File: src/rtl/wptr_full_ctrl.sv
// -----------------------------------------------------------------------------
// wptr_full_ctrl
//
// Write-domain pointer and status controller for an asynchronous FIFO.
// Holds the binary and Gray write pointers, drives the memory write address,
// and registers full, programmable almost-full, the write-side fill level and
// an optional sticky overflow flag. Everything here lives in the wclk domain.
//
// Build option:
//   WPTR_OVERFLOW_FLAG_EN  defined   -> sticky wovf register with wovf_clr
//                          undefined -> wovf tied to 0, wovf_clr ignored
//
// Ports:
//   wclk           write clock
//   wrst_n         asynchronous active-low reset
//   winc           write request, accepted only while wfull = 0
//   wq2_rptr       Gray read pointer, already synchronised into wclk
//   wafull_thresh  almost-full threshold in words (quasi-static)
//   wovf_clr       clears the sticky overflow flag
//   waddr          memory write address (low bits of the binary pointer)
//   wptr           registered Gray write pointer, to the read-side synchroniser
//   wfull          registered full flag
//   wafull         registered almost-full flag (level >= wafull_thresh)
//   wlevel         registered write-side fill level, 0..2^ADDRSIZE
//   wovf           sticky overflow flag
// -----------------------------------------------------------------------------
module wptr_full_ctrl #(
    parameter int ADDRSIZE = 4
) (
    input  logic                wclk,
    input  logic                wrst_n,
    input  logic                winc,
    input  logic [ADDRSIZE:0]   wq2_rptr,
    input  logic [ADDRSIZE:0]   wafull_thresh,
    input  logic                wovf_clr,
    output logic [ADDRSIZE-1:0] waddr,
    output logic [ADDRSIZE:0]   wptr,
    output logic                wfull,
    output logic                wafull,
    output logic [ADDRSIZE:0]   wlevel,
    output logic                wovf
);

    // Gray to binary: each binary bit is the XOR of all Gray bits at or
    // above it, accumulated from the MSB down.
    function automatic logic [ADDRSIZE:0] gray2bin(input logic [ADDRSIZE:0] g);
        logic [ADDRSIZE:0] b;
        b[ADDRSIZE] = g[ADDRSIZE];
        for (int i = ADDRSIZE - 1; i >= 0; i--) begin
            b[i] = b[i+1] ^ g[i];
        end
        return b;
    endfunction

    logic [ADDRSIZE:0] wbin;
    logic [ADDRSIZE:0] wbinnext;
    logic [ADDRSIZE:0] wgraynext;
    logic [ADDRSIZE:0] rbin_s;
    logic [ADDRSIZE:0] levelnext;
    logic              wen;
    logic              wfull_val;
    logic              wafull_val;

    assign wen       = winc & ~wfull;
    assign wbinnext  = wbin + {{ADDRSIZE{1'b0}}, wen};
    assign wgraynext = (wbinnext >> 1) ^ wbinnext;
    assign rbin_s    = gray2bin(wq2_rptr);

    // Modular subtraction keeps the level correct across pointer wrap.
    assign levelnext = wbinnext - rbin_s;

    // Full when the next write pointer has lapped the read pointer exactly
    // once: in Gray code that is the read pointer with its top two bits
    // inverted. For legal pointers this coincides with levelnext == DEPTH.
    assign wfull_val  = (wgraynext == {~wq2_rptr[ADDRSIZE:ADDRSIZE-1],
                                        wq2_rptr[ADDRSIZE-2:0]});
    assign wafull_val = (levelnext >= wafull_thresh);

    assign waddr = wbin[ADDRSIZE-1:0];

    // Flags are computed from the post-write pointer, so they already include
    // the write accepted on this edge.
    always_ff @(posedge wclk or negedge wrst_n) begin
        if (!wrst_n) begin
            wbin   <= '0;
            wptr   <= '0;
            wfull  <= 1'b0;
            wafull <= 1'b0;
            wlevel <= '0;
        end else begin
            // NOTE: non-blocking assignments so every register samples the
            // pre-edge values; blocking here would chain updates in one cycle.
            wbin   <= wbinnext;
            wptr   <= wgraynext;
            wfull  <= wfull_val;
            wafull <= wafull_val;
            wlevel <= levelnext;
        end
    end

`ifdef WPTR_OVERFLOW_FLAG_EN
    // Set has priority over clear so an overflow coinciding with a clear
    // is never lost.
    always_ff @(posedge wclk or negedge wrst_n) begin
        if (!wrst_n) begin
            wovf <= 1'b0;
        end else if (winc && wfull) begin
            wovf <= 1'b1;
        end else if (wovf_clr) begin
            wovf <= 1'b0;
        end
    end
`else
    logic unused_wovf_clr;
    assign unused_wovf_clr = wovf_clr;
    assign wovf            = 1'b0;
`endif

endmodule

File: config.mk
export PLATFORM = ihp-sg13g2
export DESIGN_NAME = wptr_full_ctrl
export DESIGN_NICKNAME = d
export VERILOG_FILES = /design/src/rtl/wptr_full_ctrl.sv
export SDC_FILE = /design/constraint.sdc
export NUM_CORES = 1
export LEC_CHECK = 0
export BUFFER_PORTS_ARGS = -buffer_cell sg13g2_buf_2
export CAP_MARGIN = 20
export CORE_MARGIN = 20
export CORE_UTILIZATION = 35
export DETAILED_ROUTE_END_ITERATION = 8
export RECOVER_POWER = 25
export SLEW_MARGIN = 15
export SYNTH_ARGS = -nofsm -noshare
export SYNTH_HDL_FRONTEND = slang
export SYNTH_SLANG_ARGS = --single-unit
export TNS_END_PERCENT = 50
File: constraint.sdc
create_clock -name wclk -period 1.9 [get_ports wclk]
set_input_delay 0.475 -clock wclk [delete_from_list [all_inputs] [get_ports wclk]]
set_output_delay 0.475 -clock wclk [all_outputs]
set_load 0.05 [all_outputs]
==> results of run 1 <==
-- worst max-delay path: cells and delay by family --
| family | cells | cell delay, ps |
|---|---|---|
| AO/OA/AOI/OAI | 5 | 530 |
| XOR/XNOR | 2 | 240 |
| buffers and inverters | 4 | 350 |
| multiplexers | 1 | 180 |
| AND/OR/NAND/NOR | 1 | 100 |
-- cell usage after synthesis, drive strengths merged --
| cell type | count |
|---|---|
| buf | 5 |
| inv | 12 |
| nor2 | 10 |
| nor4 | 1 |
| nand2 | 4 |
| and2 | 2 |
| nor3 | 5 |
| nand3b | 2 |
| a221oi | 3 |
| or3 | 2 |
| or2 | 1 |
| xor2 | 9 |
| mux2 | 5 |
| tielo | 1 |
| dfrbpq | 16 |
| and4 | 1 |
| nand2b | 4 |
| a21oi | 9 |
| nor2b | 2 |
| nand4 | 2 |
| o21ai | 8 |
| nand3 | 3 |
| xnor2 | 19 |
| a21o | 2 |
| a22oi | 5 |
-- report_power, final --
part	internal, mW	total [mW]	switching [mW]
clock	0.0962	0.168	0.0714
sequential	0.715	0.778	0.0626
combinational	0.484	1.25	0.770
total	1.29	2.20	0.904
-- path summary, 6_finish.rpt --
path / startpoint / endpoint / cells after the start
worst max-delay path: wq2_rptr[4] / wafull$_DFF_PN0_ / 13
max in group asynchronous: wrst_n / wafull$_DFF_PN0_ / 2
worst max register to register: wbin[1]$_DFF_PN0_ / wafull$_DFF_PN0_ / 11
min in group asynchronous: wrst_n / wbin[2]$_DFF_PN0_ / 1
worst min-delay path: wbin[4]$_DFF_PN0_ / wptr[3]$_DFF_PN0_ / 1
worst min register to register: wbin[4]$_DFF_PN0_ / wptr[3]$_DFF_PN0_ / 1
-- what timing repair did --
item                                   in CTS  in global routing
gates resized for setup                     0                  1
setup endpoints to repair                   0                  1
endpoints found under the hold margin       0                  0
setup buffers                               0                  4
-- cell families after synthesis --
kind of cell	synth area share
other	0.00354
XOR/XNOR	0.198
AND/OR/NAND/NOR	0.174
AO/OA/AOI/OAI	0.135
flip-flops	0.382
multiplexers	0.0469
buffers and inverters	0.0601
-- layer usage --
layer	vias to the layer above	GRT usage
Metal2	474	0.111
Metal5	-	0
Metal1	588	-
Metal4	0	0
Metal3	13	0.0647
-- stage by stage --
stage	instances	util
2_1_floorplan	133	-
3_3_place_gp	186	0.452
3_5_place_dp	186	0.452
4_1_cts	191	0.465
5_1_grt	195	0.471
6_report	195	0.471
-- flip-flops by register name (all words and copies together), names as in the netlist --
name    count
wbin        5
wfull       1
wafull      1
wlevel      5
wptr        4
-- cell type report --
class / instances / area, sq um
Clock buffer: 5 / 72.6
Timing Repair Buffer: 62 / 508
Sequential cell: 16 / 784
Multi-Input combinational cell: 99 / 1140
Tie cell: 1 / 7.26
Inverter: 12 / 70.8
Fill cell: 355 / 2900
==> impl_metrics.py, run 1 <==
metrics = {
    "run": {
        "max_cap_viol_count": 0,
    },
    "placement": {
        "gp_congestion": 0.485,
        "dpl.hpwl_microns": 3300,
        "dpl_cell_area_sq_um": 2470,
        "place_ws_ps": -137,
        "io_buffers": 28,
    },
    "global_route": {
        "grt_pass1_vias": 1147,
        "antenna_found_initial": 0,
        "grt_use_total": 0.0424,
        "grt_max_degree": 9,
        "grt_first_pass_wirelength_microns": 6570,
        "grt-ovfl-total": 0,
    },
    "floorplanning": {
        "ioPinCount": 31,
        "start_util": 0.374,
        "std_cell_rows": 19,
        "n_tap_cell": 0,
        "dieArea_sq_um": 13600,
        "fp.coreArea_sq_um": 5480,
        "die_w_microns": 117,
        "fp.dieH_microns": 117,
    },
    "critical_path": {
        "path_cells": "buf_2 > xnor2_1 > buf_2 > xor2_1 > buf_1 > buf_1 > mux2_2 > a21oi_1 > a21o_1 > nand4_1 > a21oi_1 > o21ai_1 > a21oi_1",
        "cp-start-kind": "input pin",
        "slowest_stage": "mux2_2",
        "critPathKind": "in2reg",
        "path_common_cell": "a21oi_1",
        "r2r_slack_ps": 240,
        "end_kind": "register",
        "worstPathRequired_ps": 1950,
        "crit_arrival_ps": 1870,
        "slowest_delay_ps": 180,
        "path_max_fanout": 4,
    },
    "logic_synthesis": {
        "yosysSeqAreaShare": 0.382,
        "yosys.area.top_type": "dfrbpq_1",
        "ys.warnings.count": 1,
        "synth_area_sq_um": 2050,
        "ys_ff_latch": 16,
        "netlist_instances": 133,
        "synthesis.nets": 147,
        "syn_area_per_cell_sq_um": 15.4,
        "netlist.area_leader.share": 0.382,
        "synthTopCellsByArea": "dfrbpq_1 38%, xnor2_1 13%, xor2_1 6.4%, a21oi_1 4.0%, nor2_1 3.5%",
        "synthDistinctLibCells": 30,
    },
    "detailed_routing": {
        "drtPass1Iterations": 4,
        "wirelength_metal2_microns": 2230,
        "vias": 1075,
        "antenna_left": 0,
        "dr_wl_metal3_microns": 1760,
        "wl_metal4_microns": 77,
        "wirelength_microns": 4060,
        "top_layer": "Metal4",
        "drc": 0,
        "drt-initial-drc-count": 41,
        "drt-vias-per-instance": 5.51,
        "routedWlPerCell_microns": 20.8,
    },
    "clock_network": {
        "insertion_delay_ps": 180,
        "ctsLongestPathBuffers": 2,
        "path_clk_slew_ps": 40,
        "cts_root_buffer": "buf_4",
        "cts.htree.levels": 2,
        "cts_tree": "done",
        "cts_sinks": 16,
        "ctsHoldBuffers": 0,
        "cts_buffers": 5,
    },
    "layout": {
        "nNetsFinal": 211,
        "drive_above_1_share": 0.215,
        "final_common_cell": "buf_2",
        "mostFrequentLayoutCells": "32 x buf_2, 30 x buf_1, 19 x xnor2_1, 16 x dfrbpq_1, 11 x inv_1",
        "fin_area_sq_um": 2580,
        "antenna_cells": 0,
        "synthToLayoutAreaGrowth_pct": 25.7,
    },
    "pwr": {
        "ir_worst_vdd_mv": 4.12,
        "power_density_nw_per_um2": 852,
        "p_total_mw": 2.20,
        "p_leak_nw": 191,
    },
    "timing": {
        "rsz0062_at_grt": "false",
        "setup-violations-final": 0,
        "fin_crit_sh": 0.956,
        "drv_fanout": 0,
        "fin_skew_ps": 2.53,
        "finalSetupTns_ps": 0,
        "hold_viol": 0,
        "worst-slew-pin-transition_ps": 231,
        "fin_ws_ps": 84.0,
        "max-slew-margin-rel": 0.908,
        "timing.hold.ws_ps": 352,
        "report.final.slew_viol_count": 0,
        "fmax_ghz": 0.551,
        "fin_crit_ps": 1820,
    },
    "outcome": {
        "status": "completed",
    },
    "worst_hold_path": {
        "hp-class": "reg2reg",
    },
}
(Power assumes the default switching activity.)
==> run 2, diff against run 1 <==
==> constraint.sdc (replaced) <==
create_clock -name wclk -period 1.9 [get_ports wclk]
set_input_delay 0.095 -clock wclk [delete_from_list [all_inputs] [get_ports wclk]]
set_output_delay 0.095 -clock wclk [all_outputs]
set_load 0.05 [all_outputs]
==> impl_metrics.py, run 2 (synthesis gave the netlist of run 1 again) <==
metrics = {
    "outcome": {
        "status": "completed",
    },
    "layout": {
        "nFillCells": 353,
        "nNetsFinal": 194,
        "multiInputGateArea_sq_um": 1140,
        "instances_no_fill": 178,
        "reg_top3": "wbin (5), wlevel (5), wptr (4)",
        "drive_above_1_share": 0.185,
        "synthToLayoutAreaGrowth_pct": 18.9,
        "final_common_cell": "buf_2",
        "seq_area_sq_um": 784,
        "antenna_cells": 0,
        "finalCoreUtilization": 0.445,
        "mostFrequentLayoutCells": "23 x buf_2, 22 x buf_1, 19 x xnor2_1, 16 x dfrbpq_1, 11 x inv_1",
    },
    "detailed_routing": {
        "drt-vias-per-instance": 5.71,
        "drc": 0,
        "antenna_left": 0,
        "vias": 1017,
        "routedWlPerCell_microns": 22.5,
        "wirelength_microns": 4000,
        "dr_wl_metal3_microns": 1640,
        "drt-initial-drc-count": 80,
        "drtPass1Iterations": 4,
        "wl_metal4_microns": 56,
        "wirelength_metal2_microns": 2310,
    },
    "critical_path": {
        "timing.critical_path.from": "wbin[1]$_DFF_PN0_",
        "path_max_fanout": 6,
        "rr_startpoint": "wbin[1]$_DFF_PN0_",
        "critPathKind": "reg2reg",
        "worstPathRequired_ps": 1960,
        "crit_arrival_ps": 1770,
        "cp-start-kind": "register",
        "end_kind": "register",
    },
    "floorplanning": {
        "start_util": 0.374,
        "fp.dieH_microns": 117,
        "fp.coreArea_sq_um": 5480,
        "die_w_microns": 117,
        "std_cell_rows": 19,
        "dieArea_sq_um": 13600,
        "n_tap_cell": 0,
        "ioPinCount": 31,
    },
    "timing": {
        "finalSetupTns_ps": 0,
        "fmax_ghz": 0.584,
        "fin_crit_sh": 0.902,
        "hold_viol": 0,
        "setup-violations-final": 0,
        "fin_crit_ps": 1710,
        "rsz0062_at_grt": "false",
        "max-slew-margin-rel": 0.871,
        "drv_fanout": 0,
        "report.final.slew_viol_count": 0,
        "worst-slew-pin-transition_ps": 324,
        "fin_skew_ps": 3.38,
    },
    "pwr": {
        "power_density_nw_per_um2": 882,
        "p_int_mw": 1.26,
        "ir_worst_vdd_mv": 2.94,
        "switching_share": 0.416,
        "clockPowerShare": 0.078,
        "switchingPower_uw": 896,
        "p_leak_nw": 200,
        "seqPwrFrac": 0.360,
        "p_comb_frac": 0.562,
    },
    "global_route": {
        "grt_pass1_vias": 982,
        "grt_first_pass_wirelength_microns": 6210,
        "grt-ovfl-total": 0,
        "antenna_found_initial": 0,
        "grt_use_total": 0.0412,
        "grt_max_degree": 9,
    },
    "clock_network": {
        "cts_sinks": 16,
        "ctsHoldBuffers": 0,
        "cts_buffers": 5,
        "ctsLongestPathBuffers": 2,
        "cts.htree.levels": 2,
        "insertion_delay_ps": 180,
        "cts_resized": 0,
        "cts_root_buffer": "buf_4",
        "cts_tree": "done",
        "path_clk_slew_ps": 30,
        "cts_setup_buffers": 0,
    },
    "placement": {
        "dpl.hpwl_microns": 3290,
        "gp_congestion": 0.485,
        "dp.cells": 169,
        "io_buffers": 28,
    },
    "worst_hold_path": {
        "hp-class": "in2async",
    },
    "run": {
        "max_cap_viol_count": 0,
    },
}
==> run 2: worst paths after layout <==
check | depth (start not counted) | end | slack, ps
max | 8 | wafull$_DFF_PN0_ | 190
min in group wclk | 3 | wfull$_DFF_PN0_ | 140
max in group asynchronous | 3 | wptr[2]$_DFF_PN0_ | 1280
min | 1 | wbin[1]$_DFF_PN0_ | 90
max reg2reg | 8 | wafull$_DFF_PN0_ | 190
min reg2reg | 1 | wptr[3]$_DFF_PN0_ | 360
==> run 2: through the flow <==
stage / setup WS [ps] / hold WS (ps) / cell area (sq um) / total power, mW
5_1_grt: 40.8 / 85.6 / 2440 / 2.28
2_1_floorplan: 207 / 192 / 2050 / 1.68
3_3_place_gp: 202 / 261 / 2350 / 1.95
4_1_cts: 141 / 74.5 / 2420 / 2.15
6_report: 187 / 90.8 / 2440 / 2.15
3_5_place_dp: 152 / 262 / 2350 / 1.98
==> run 2: cell type report <==
cell class                 instances  share of cell area
clock buffer                       5              0.0297
inverter                          12              0.0290
multi-input combinational         99               0.466
sequential                        16               0.321
tie                                1             0.00297
timing repair buffer              45               0.151
==> run 2: layer usage <==
layer / up-vias / global-route usage
Metal1: 550 / -
Metal2: 446 / 0.116
Metal3: 19 / 0.0569
Metal4: 2 / 0
Metal5: - / 0
==> run 2: critical path: stages (launching register included) <==
cell	delay, ps
dfrbpq_1	270
nand3b_1	140
nor3_1	290
xor2_1	280
or3_1	140
nand4_1	140
xnor2_1	160
a22oi_1	100
a21oi_1	80
==> run 2: power groups by stage <==
stage / Sequential, mW / Clock (mW) / Combinational, mW
floorplan: 1.04 / 0 / 0.640
global placement: 0.777 / 0 / 1.18
detailed placement: 0.781 / 0 / 1.20
CTS: 0.778 / 0.172 / 1.20
global route: 0.787 / 0.185 / 1.31
finish: 0.774 / 0.168 / 1.21
==> run 3, diff against run 2 <==
Settings changed: CORE_ASPECT_RATIO set to 0.9.
==> impl_metrics.py, run 3 (synthesis gave the netlist of run 1 again) <==
metrics = {
    "outcome": {
        "status": "completed",
    },
    "layout": {
        "mostFrequentLayoutCells": "23 x buf_2, 19 x xnor2_1, 17 x buf_1, 16 x dfrbpq_1, 11 x inv_1",
        "fin_area_sq_um": 2410,
        "nNetsFinal": 189,
        "final_common_cell": "buf_2",
        "reg_top3": "wbin (5), wlevel (5), wptr (4)",
        "drive_above_1_share": 0.197,
        "instances_no_fill": 173,
        "synthToLayoutAreaGrowth_pct": 17.5,
        "antenna_cells": 0,
    },
    "detailed_routing": {
        "drc": 0,
        "wirelength_microns": 3890,
        "vias": 975,
        "routedWlPerCell_microns": 22.5,
        "drtPass1Iterations": 4,
        "drt-initial-drc-count": 31,
        "antenna_left": 0,
        "wirelength_metal2_microns": 2140,
        "dr_wl_metal3_microns": 1700,
        "drt-vias-per-instance": 5.64,
        "wl_metal4_microns": 48,
    },
    "placement": {
        "dp.cells": 164,
        "dpl_cell_area_sq_um": 2310,
        "io_buffers": 28,
        "gp_congestion": 0.471,
        "place_ws_ps": 117,
        "dpl.hpwl_microns": 3190,
    },
    "critical_path": {
        "path_delay_family": "compound AO/OA/AOI/OAI gates",
        "worstPathRequired_ps": 1960,
        "path_max_fanout": 7,
        "path_common_cell": "o21ai_1",
        "critPathKind": "reg2reg",
        "cp-start-kind": "register",
        "rr_startpoint": "wbin[1]$_DFF_PN0_",
        "end_kind": "register",
        "slowest_delay_ps": 270,
        "path_cells": "nand3b_1 > o21ai_1 > o21ai_1 > a221oi_1 > or3_1 > nand4_1 > xnor2_1 > a22oi_1 > a21oi_1",
        "cp.buffers_inverters": 0,
        "crit_arrival_ps": 1780,
        "timing.critical_path.from": "wbin[1]$_DFF_PN0_",
        "slowest_stage": "dfrbpq_1",
    },
    "clock_network": {
        "cts_tree": "done",
        "ctsHoldBuffers": 0,
        "cts.htree.levels": 2,
        "cts_root_buffer": "buf_4",
        "insertion_delay_ps": 180,
        "path_clk_slew_ps": 30,
        "cts_buffers": 5,
        "ctsLongestPathBuffers": 2,
        "cts_sinks": 16,
    },
    "timing": {
        "hold_viol": 0,
        "fin_ws_ps": 173,
        "setup-violations-final": 0,
        "timing.hold.ws_ps": 113,
        "rsz0062_at_grt": "false",
        "fin_crit_ps": 1730,
        "fin_skew_ps": 1.72,
        "worst-slew-pin-transition_ps": 243,
        "max-slew-margin-rel": 0.903,
        "fmax_ghz": 0.579,
        "fin_crit_sh": 0.909,
        "finalSetupTns_ps": 0,
        "report.final.slew_viol_count": 0,
        "drv_fanout": 0,
    },
    "global_route": {
        "grt_first_pass_wirelength_microns": 6070,
        "grt_max_degree": 9,
        "grt-ovfl-total": 0,
        "antenna_found_initial": 0,
        "grt_use_total": 0.0410,
        "grt_pass1_vias": 963,
    },
    "floorplanning": {
        "start_util": 0.376,
        "ioPinCount": 31,
        "fp.coreArea_sq_um": 5450,
        "dieArea_sq_um": 13600,
        "std_cell_rows": 18,
        "die_w_microns": 121,
        "n_tap_cell": 0,
        "fp.dieH_microns": 113,
    },
    "run": {
        "max_cap_viol_count": 0,
    },
    "pwr": {
        "ir_worst_vdd_mv": 3.11,
        "power_density_nw_per_um2": 886,
        "p_leak_nw": 201,
    },
    "worst_hold_path": {
        "hp-class": "in2async",
    },
}
[run 3: changes by cell type in the layout (fill, tap and decap cells not counted)]
cell	delta
buf_1	-5
nor3_1	-1
nor3_2	+1
[run 3: final cells by class]
cell class | instances | area, sq um
Fill cell | 344 | 3040
Multi-Input combinational cell | 99 | 1140
Sequential cell | 16 | 784
Timing Repair Buffer | 40 | 332
Clock buffer | 5 | 72.6
Inverter | 12 | 70.8
Tie cell | 1 | 7.26
[run 3: layer usage]
metal	track usage	share of wire	vias up
Metal1	-	-	544
Metal2	0.105	0.55	419
Metal5	0	0	-
Metal4	0	0.012	0
Metal3	0.0638	0.44	12
[run 3: final timing paths]
kind / slack [ps] / endpoint / cells past startpoint
worst max-delay path: 170 / wafull$_DFF_PN0_ / 9
worst min-delay path: 110 / wbin[1]$_DFF_PN0_ / 1
worst max register to register: 170 / wafull$_DFF_PN0_ / 9
worst min register to register: 350 / wptr[3]$_DFF_PN0_ / 1
max in group asynchronous: 1290 / wlevel[4]$_DFF_PN0_ / 3
min in group wclk: 140 / wafull$_DFF_PN0_ / 4
[run 3: through the flow]
stage | total power [mW] | util
after floorplan | 1.68 | -
after CTS | 2.14 | 0.437
after global placement | 1.94 | 0.424
final | 2.14 | 0.442
after detailed placement | 1.96 | 0.424
after global routing | 2.27 | 0.442
[run 3: what timing repair did]
item                       in CTS  in global routing
gates resized for setup         0                  1
setup buffers                   0                  4
setup endpoints to repair       0                  1
[run 3: report_power, final]
| group | switching (mW) | internal, mW |
|---|---|---|
| sequential | 0.0632 | 0.715 |
| combinational | 0.757 | 0.435 |
| clock | 0.0693 | 0.0961 |
